**src/rtl/sprite_compositor.sv**
```systemverilog
// Composites N_LAYERS priority-ordered sprites over a horizontally scrolling background
// for one requested pixel, reading sources from and writing the result to the display RAM.
module sprite_compositor #(
    parameter int X_MAX      = 160,
    parameter int Y_MAX      = 80,
    parameter int WIDTH      = 8,
    parameter int LEN        = 16384,
    parameter int N_LAYERS   = 2,
    parameter int SPR_W      = 16,
    parameter int SPR_H      = 16,
    parameter int SPR_BASE   = 15360,
    parameter int BG_BASE    = 12800,
    parameter int BG_W       = 128,
    parameter int BG_H       = 20,
    parameter int TRANSP_KEY = 0
) (
    input  logic                                clk,
    input  logic                                rst,
    input  logic                                update,
    input  logic [$clog2(X_MAX)-1:0]            update_x,
    input  logic [$clog2(Y_MAX)-1:0]            update_y,
    output logic                                busy,
    output logic                                done,
    output logic [15:0]                         done_color,
    output logic                                frame_end,
    input  logic [N_LAYERS-1:0]                 layer_en,
    input  logic [N_LAYERS*$clog2(X_MAX)-1:0]   layer_x,
    input  logic [N_LAYERS*$clog2(Y_MAX)-1:0]   layer_y,
    input  logic [N_LAYERS-1:0]                 layer_frame,
    input  logic [$clog2(BG_W)-1:0]             scroll_x,
    output logic [$clog2(LEN)-1:0]              addr,
    output logic [WIDTH-1:0]                    din,
    input  logic [WIDTH-1:0]                    dout,
    output logic                                we,
    output logic                                collide,
    input  logic                                collide_clr
);
    localparam int AW       = $clog2(LEN);
    localparam int XW       = $clog2(X_MAX);
    localparam int YW       = $clog2(Y_MAX);
    localparam int XW1      = XW + 1;
    localparam int YW1      = YW + 1;
    localparam int BW       = $clog2(BG_W);
    localparam int SW       = $clog2(N_LAYERS + 1);
    localparam int FRAME_SZ = SPR_W * SPR_H;
    localparam int REP      = (WIDTH >= 16) ? 1 : 16 / WIDTH;

    localparam logic [SW-1:0]    BG_SLOT    = SW'(N_LAYERS);
    localparam logic [XW:0]      SPR_W_X    = XW1'(SPR_W);
    localparam logic [YW:0]      SPR_H_Y    = YW1'(SPR_H);
    localparam logic [YW:0]      BG_H_Y     = YW1'(BG_H);
    localparam logic [AW-1:0]    SPR_BASE_A = AW'(SPR_BASE);
    localparam logic [AW-1:0]    BG_BASE_A  = AW'(BG_BASE);
    localparam logic [AW-1:0]    BG_W_A     = AW'(BG_W);
    localparam logic [AW-1:0]    SPR_W_A    = AW'(SPR_W);
    localparam logic [AW-1:0]    X_MAX_A    = AW'(X_MAX);
    localparam logic [WIDTH-1:0] TRANSP_W   = WIDTH'(TRANSP_KEY);
    localparam logic [XW-1:0]    X_LAST     = XW'(X_MAX - 1);
    localparam logic [YW-1:0]    Y_LAST     = YW'(Y_MAX - 1);

    typedef enum logic [2:0] {
        S_IDLE,
        S_ISSUE,
        S_WAIT,
        S_CAP,
        S_WRITE
    } state_t;

    state_t state_q, state_d;

    logic [XW-1:0]          x_q;
    logic [YW-1:0]          y_q;
    logic [N_LAYERS*XW-1:0] lx_q;
    logic [N_LAYERS*YW-1:0] ly_q;
    logic [N_LAYERS-1:0]    len_q;
    logic [N_LAYERS-1:0]    lf_q;
    logic [BW-1:0]          scroll_q;
    logic [SW-1:0]          slot_q;
    logic [WIDTH-1:0]       pix_q;
    logic                   found_q;
    logic [1:0]             opq_q;
    logic [AW-1:0]          addr_q;

    logic [N_LAYERS-1:0]    spr_hit;
    logic [AW-1:0]          spr_addr [N_LAYERS];
    logic [BW-1:0]          bg_col;
    logic [AW-1:0]          bg_addr;
    logic [AW-1:0]          wr_addr;
    logic                   cur_hit;
    logic [AW-1:0]          cur_addr;
    logic                   cur_opaque;
    logic                   pair_opaque;
    logic [REP*WIDTH-1:0]   rep_pix;

    // Per-layer box test and sprite address; comparisons carry one spare bit so an
    // edge near the top of the coordinate range never wraps back onto the screen.
    for (genvar k = 0; k < N_LAYERS; k++) begin : g_layer
        logic [XW-1:0] sx;
        logic [YW-1:0] sy;
        assign sx = lx_q[k*XW +: XW];
        assign sy = ly_q[k*YW +: YW];
        assign spr_hit[k] = len_q[k]
                          && ({1'b0, y_q} >= {1'b0, sy}) && ({1'b0, y_q} < ({1'b0, sy} + SPR_H_Y))
                          && ({1'b0, x_q} >= {1'b0, sx}) && ({1'b0, x_q} < ({1'b0, sx} + SPR_W_X));
        assign spr_addr[k] = SPR_BASE_A + AW'((2 * k + int'(lf_q[k])) * FRAME_SZ)
                           + AW'(y_q - sy) * SPR_W_A + AW'(x_q - sx);
    end

    assign bg_col      = BW'(x_q) + scroll_q;
    assign bg_addr     = BG_BASE_A + AW'(y_q) * BG_W_A + AW'(bg_col);
    assign wr_addr     = AW'(y_q) * X_MAX_A + AW'(x_q);
    assign rep_pix     = {REP{pix_q}};
    assign pair_opaque = (N_LAYERS >= 2) && opq_q[0] && opq_q[1];

    always_comb begin
        cur_hit  = 1'b0;
        cur_addr = '0;
        if (slot_q == BG_SLOT) begin
            cur_hit  = ({1'b0, y_q} < BG_H_Y);
            cur_addr = bg_addr;
        end else begin
            for (int k = 0; k < N_LAYERS; k++) begin
                if (slot_q == SW'(k)) begin
                    cur_hit  = spr_hit[k];
                    cur_addr = spr_addr[k];
                end
            end
        end
    end

    // The background is opaque whenever it covers the row, whatever value it holds.
    assign cur_opaque = cur_hit && ((slot_q == BG_SLOT) || (dout != TRANSP_W));

    always_ff @(posedge clk or posedge rst) begin
        if (rst) begin
            state_q <= S_IDLE;
        end else begin
            state_q <= state_d;
        end
    end

    always_comb begin
        state_d = state_q;
        case (state_q)
            S_IDLE:  if (update) state_d = S_ISSUE;
            S_ISSUE: state_d = S_WAIT;
            S_WAIT:  state_d = S_CAP;
            S_CAP:   state_d = (slot_q == BG_SLOT) ? S_WRITE : S_ISSUE;
            S_WRITE: state_d = S_IDLE;
            default: state_d = S_IDLE;
        endcase
    end

    // Slot reads present their address only on a hit; misses leave the last write address.
    always_comb begin
        addr = addr_q;
        if ((state_q == S_ISSUE || state_q == S_WAIT || state_q == S_CAP) && cur_hit) begin
            addr = cur_addr;
        end
    end

    always_ff @(posedge clk or posedge rst) begin
        if (rst) begin
            x_q        <= '0;
            y_q        <= '0;
            lx_q       <= '0;
            ly_q       <= '0;
            len_q      <= '0;
            lf_q       <= '0;
            scroll_q   <= '0;
            slot_q     <= '0;
            pix_q      <= '0;
            found_q    <= 1'b0;
            opq_q      <= '0;
            addr_q     <= '0;
            din        <= '0;
            we         <= 1'b0;
            done       <= 1'b0;
            done_color <= '0;
            frame_end  <= 1'b0;
            busy       <= 1'b0;
            collide    <= 1'b0;
        end else begin
            we        <= 1'b0;
            done      <= 1'b0;
            frame_end <= 1'b0;
            case (state_q)
                S_IDLE: begin
                    if (update) begin
                        x_q      <= update_x;
                        y_q      <= update_y;
                        lx_q     <= layer_x;
                        ly_q     <= layer_y;
                        len_q    <= layer_en;
                        lf_q     <= layer_frame;
                        scroll_q <= scroll_x;
                        slot_q   <= '0;
                        pix_q    <= '0;
                        found_q  <= 1'b0;
                        opq_q    <= '0;
                        busy     <= 1'b1;
                    end
                end
                S_CAP: begin
                    if (cur_opaque && !found_q) begin
                        pix_q   <= dout;
                        found_q <= 1'b1;
                    end
                    if (slot_q == SW'(0)) opq_q[0] <= cur_opaque;
                    if (slot_q == SW'(1)) opq_q[1] <= cur_opaque;
                    if (slot_q != BG_SLOT) slot_q <= slot_q + SW'(1);
                end
                S_WRITE: begin
                    addr_q     <= wr_addr;
                    din        <= pix_q;
                    we         <= 1'b1;
                    done       <= 1'b1;
                    done_color <= 16'(rep_pix);
                    frame_end  <= (x_q == X_LAST) && (y_q == Y_LAST);
                    busy       <= 1'b0;
                end
                default: ;
            endcase
            if (state_q == S_WRITE && pair_opaque) begin
                collide <= 1'b1;
            end else if (collide_clr) begin
                collide <= 1'b0;
            end
        end
    end

endmodule

```
**config.mk**
```make
export PLATFORM = asap7
export DESIGN_NAME = sprite_compositor
export DESIGN_NICKNAME = d
export VERILOG_FILES = /design/src/rtl/sprite_compositor.sv
export SDC_FILE = /design/constraint.sdc
export NUM_CORES = 1
export LEC_CHECK = 0
export BUFFER_PORTS_ARGS = -buffer_cell BUFx2_ASAP7_75t_R
export CAP_MARGIN = 20
export CORE_UTILIZATION = 53
export CORNER = BC
export DETAILED_ROUTE_END_ITERATION = 8
export PLACE_DENSITY = 0.79
export SYNTH_ARGS = -nofsm -noshare
export SYNTH_HDL_FRONTEND = slang
export SYNTH_SLANG_ARGS = --single-unit
```
**constraint.sdc**
```tcl
# times in ps, capacitances in fF
create_clock -name clk -period 410 [get_ports clk]
set_clock_uncertainty 5 [all_clocks]
set_input_delay 41 -clock clk [delete_from_list [all_inputs] [get_ports clk]]
set_output_delay 41 -clock clk [all_outputs]
set_load 0.5 [all_outputs]
```
### After elaboration in Yosys (flattened, before gate mapping)

Cells that the tools add are included.
Widths: inputs -> output; s select.

| storage, ports and cells | value |
|---|---|
| bits in registers | 114 |
| bits in latches | 0 |
| bits in writable memories | 0 |
| memory bits (read-only) | 0 |
| bits of input ports | 68 |
| output and inout port bits | 43 |
| word-level logic and storage cells | 122 |
| memories kept | 0 |

| operators by class | value |
|---|---|
| $add $sub $neg | 20 |
| multipliers | 1 |
| div/mod/pow operators | 0 |
| magnitude comparators | 9 |
| equal/unequal tests | 14 |
| shift operators | 0 |
| muxes and demuxes | 28 |
| bitwise gates (word level) | 0 |
| reduce and logical (&&, ||, !) cells | 30 |

Operators by type and width:

| kind | count |
|---|---|
| $mux 14 | 4 |
| $add 8x5->9 const B | 2 |
| $lt 8x9->1 | 2 |
| $sub 8x8->9 | 2 |
| $add 7x5->8 const B | 2 |
| $ge 8x8->1 | 2 |
| $lt 7x8->1 | 2 |
| $mux 8 | 2 |
| $pmux 8 s2 | 1 |
| $sub 7x7->8 | 2 |
| $add 13x12->14 | 1 |
| $add 13x9->14 | 1 |
| $add 14x14->14 | 1 |
| $add 14x14->14 const A | 1 |
| $add 14x7->14 | 1 |
| $add 14x8->14 | 1 |
| $ge 7x7->1 | 2 |
| $logic_and 1x1->1 | 14 |
| $add 11x12->13 const A | 1 |
| $add 12x12->13 | 1 |
| $add 11x10->12 const A | 1 |
| $mux 1 | 12 |
| $pmux 3 s4 | 1 |
| $reduce_and 3->1 | 4 |
| other kinds (25) | 39 |

### Longest topological paths before layout

| logic depth | value |
|---|---|
| word-level depth | 12 |
| depth in mapped cells | 19 |

### Least setup slack after synthesis

Ideal clock, no wire load.

| timing | value |
|---|---|
| path type | reg2out |
| start point | reg x_q[1] |
| end point | out addr[9] |
| data arrival time | 414.7 ps |
| data required time | 364.0 ps |
| slack | -50.7 ps |
| stages on the path, launching flop included | 17 |
| cells stage by stage | DFFASRHQNx1 INVx1 AOI22x1 AOI21x1 MAJx2 MAJx2 MAJx2 AOI21x1 AO21x1 FAx1 FAx1 XNOR2x2 AO32x1 XNOR2x2 XOR2x2 AOI221x1 AOI22x1 |

| between the ends | value |
|---|---|
| longest elaborated chain between the ends | 8 |
| elaborated cells on any way between the ends | 22 |
| those cells by class | 6 x add/sub; 4 x order compare; 7 x mux; 5 x reduce/logical |

Ends and longest elaborated chain:

| item | line | source |
|---|---|---|
| start: declaration | 71 | `logic [XW-1:0] x_q;` |
| start signal: assignment | 190 | `x_q <= update_x;` |
| parallel branches: the longest is 7 deep, another holds $add 13x9->14 | - |  |
| $mux 14 (*) | 157 | `if ((state_q == S_ISSUE \|\| state_q == S_WAIT \|\| state_q == S_CAP) && cur_hit) begin` |
| end: declaration | 31 | `output logic [$clog2(LEN)-1:0] addr,` |

Every way passes the cells marked *.

### Worst setup path after layout

Same ends and word-level chain as after synthesis.

==> results.json <==
{
  "port_buffers": 110,
  "clkLatencyLatePin_ps": 52,
  "drive_gt1_share_pct": 51.1,
  "grt.overflow.total": 0,
  "hold_class": "primary input to async pin",
  "via_count": 7676,
  "drtPass1Iterations": 4,
  "worst_pin_slew_ps": 254,
  "finalSetupTns_ps": -1010,
  "setup_ws_ps": -79.1,
  "drv_cap": 0,
  "crit_fanout": 3,
  "seq_area_frac_synth_pct": 34.7,
  "gp_congestion": 0.596,
  "cts_root_buffer": "BUFx4",
  "via_per_inst": 6.72,
  "violations": "negative setup slack",
  "wl_per_cell_um": 1.88,
  "ys_ff_latch": 98,
  "grt.total_usage_pct": 10.0,
  "dieWidth_um": 16.2,
  "crit_required_ps": 364,
  "final_util_pct": 65.7,
  "die_y_um": 16.2,
  "final_cells": 1143,
  "area_delta_synth_final_pct": 21.8,
  "critical_path_class": "flip-flop to output port",
  "syn_avg_cell_area_um2": 0.141,
  "end_kind": "output port",
  "drt_iter0_markers": 196,
  "wl_um": 2150,
  "cts_tree": "built",
  "clockBufferDepth": 2,
  "worst_setup_path_start_kind": "flip-flop",
  "finalCritPeriodShare_pct": 119,
  "yosys.area.top_type_share_pct": 34.7,
  "nFillCells": 1004,
  "grt_pass1_vias": 7050,
  "numCtsBuffers": 9,
  "synthArstFlopShare_pct": 100,
  "final_nets": 1131,
  "syn-cell-area_um2": 107,
  "antenna_left": 0,
  "core_um2": 199,
  "cp.arrival_ps": 443,
  "slew_viol_final": 0,
  "drc": 0,
  "io_pins": 111,
  "grt_pass1_wl_um": 3430,
  "run_status": "complete, but fails checks",
  "antennaDiodeCount": 0,
  "dieArea_um2": 263,
  "rows": 52,
  "cts.reportedPaths.clkPinSlew_ps": 23,
  "cts_sinks": 98,
  "synthFlopType": "DFFASRHQNx1",
  "finalCriticalPeriod_ps": 489,
  "dp_cells": 1087,
  "place_hpwl_um": 1670,
  "setup_viol": 14,
  "netlist_instances": 761,
  "r2r_start": "x_q[1]$_DFFE_PP0P_",
  "synth_area_leaders": "DFFASRHQNx1, OA21x2, XNOR2x2",
  "finalHoldViolCount": 0,
  "synth_cell_types": 50,
  "htree_levels": 3,
  "post-synth-top-area-cell": "DFFASRHQNx1",
  "slew_headroom_pct": 20.7,
  "grt_max_degree": 69,
  "max_freq_mhz": 2040,
  "initial_core_util_pct": 53.9,
  "yosys_warnings": 1,
  "crit_start": "x_q[1]$_DFFE_PP0P_",
  "rsz0062_at_grt": "yes"
}
[through the flow]
step                hold slack [ps]  setup WS (ps)  area (µm²)
CTS                            4.41          -81.1         130
floorplan                      31.6          -40.8         112
detailed placement             33.5          -28.5         125
finish                         5.84          -79.1         131
global placement               32.7          -23.3         125
global route                   2.37          -93.4         131
[routing by layer]
metal  global-route usage [%]  up-vias  wire (µm)
M1                          -     2907          -
M2                       23.8     4244        780
M3                       20.0      468       1050
M4                       2.60       57        252
M5                       2.73        0         69
M6                          0        0          0
M7                          0        -          0
[cells in the final DEF, fill, tap and decap left out, types with 3 or more instances in the layout]
cell         instances
XNOR2x2             40
OR4x1                6
OR3x1               12
AO21x1              30
BUFx4                9
XNOR2x1              3
BUFx6f              12
AOI21x1             11
AO221x1              3
AND3x1              15
MAJx2               13
INVx1               76
BUFx2              124
OA31x2               3
OR2x2               45
AOI221x1             3
DFFASRHQNx1         98
AO222x2              7
XOR2x2              24
OAI21x1              8
NAND3x1              4
FAx1                29
BUFx3               91
AND2x2              19
OA21x2              95
AO32x1               7
TIEHIx1             98
OA211x2             14
NOR2x1              15
INVx2                7
NAND2x1             61
AO22x1              10
NOR3x1               9
NAND2x2              9
[path summary, 6_finish.rpt]
kind                            slack, ps                     end  depth (start not counted)
min in group clk                        6     ly_q[5]$_DFFE_PP0P_                          3
worst min-delay path                    6  addr_q[13]$_DFFE_PP0P_                          2
worst max-delay path                  -79                 addr[9]                         18
worst min register to register         34     collide$_DFFE_PP0P_                          1
worst max register to register          2    pix_q[4]$_DFFE_PP0P_                         19
max in group asynchronous             311      x_q[2]$_DFFE_PP0P_                          3
[Yosys cell counts, types with 4 or more instances]
cell type / count
AO21x1: 30
FAx1: 29
OA211x2: 14
MAJx2: 13
OA21x2: 95
XOR2x2: 24
NAND2x1: 70
OR2x2: 45
AND2x2: 19
AO222x2: 7
BUFx6f: 4
BUFx2: 49
OAI21x1: 8
NOR3x1: 9
AO22x1: 11
INVx1: 78
AOI21x1: 11
OR3x1: 12
INVx2: 5
NOR2x1: 15
NAND3x1: 4
BUFx3: 5
XNOR2x2: 40
OR4x1: 6
AO32x1: 7
AND3x1: 15
DFFASRHQNx1: 98
[area by class of cell]
type / instances / area (µm²) / area share, %
tie: 98 / 4.29 / 3.28
sequential: 98 / 37.1 / 28.5
inverter: 84 / 3.81 / 2.92
tap: 104 / 3.03 / 2.32
timing repair buffer: 225 / 18.6 / 14.3
multi-input combinational: 518 / 61.8 / 47.3
clock buffer: 12 / 1.30 / 0.994
clock inverter: 4 / 0.598 / 0.458
[flip-flops by register name, indices dropped and copies added (netlist names), 2 cells and up]
name and flops:
scroll_q 7, slot_q 2, pix_q 8, y_q 7, opq_q 2, len_q 2, done_color 8, lf_q 2
lx_q 16, state_q 3, ly_q 14, x_q 8, addr_q 14
[timing repair]
item,CTS,global route
cloned,2,1
hold endpoints to repair,24,0
pin swaps,9,12
gates resized for setup,21,11
hold buffers,25,0
setup buffers,8,4
setup endpoints to repair,14,22
[logic make-up (layout without fill, tap and decap cells)]
logic type	Yosys count	in the layout	share of synthesized area, %
other	1	98	0.0408
DFF	98	98	34.7
xor gates and xnor gates	67	67	10.1
adders and majority gates	42	42	7.12
and+or+nand+nor	204	204	17.8
buffers and inverters	144	325	8.16
AOI/OAI and AO/OA	205	205	22.1
[critical path, stage by stage (launching register included)]
cell and delay [ps]:
DFFASRHQNx1 52, INVx2 13, AOI22x1 12, AOI21x1 13
MAJx2 19, MAJx2 19, MAJx2 18, AOI21x1 6
AO21x1 20, FAx1 49, BUFx3 21, NAND2x1 11
XNOR2x2 27, AO32x1 23, XNOR2x2 21, XOR2x2 23
AOI221x1 13, AOI22x1 15, BUFx3 15
Power is not shown: default switching activity piles up to over one toggle a cycle in this logic, so the estimate is an artifact.
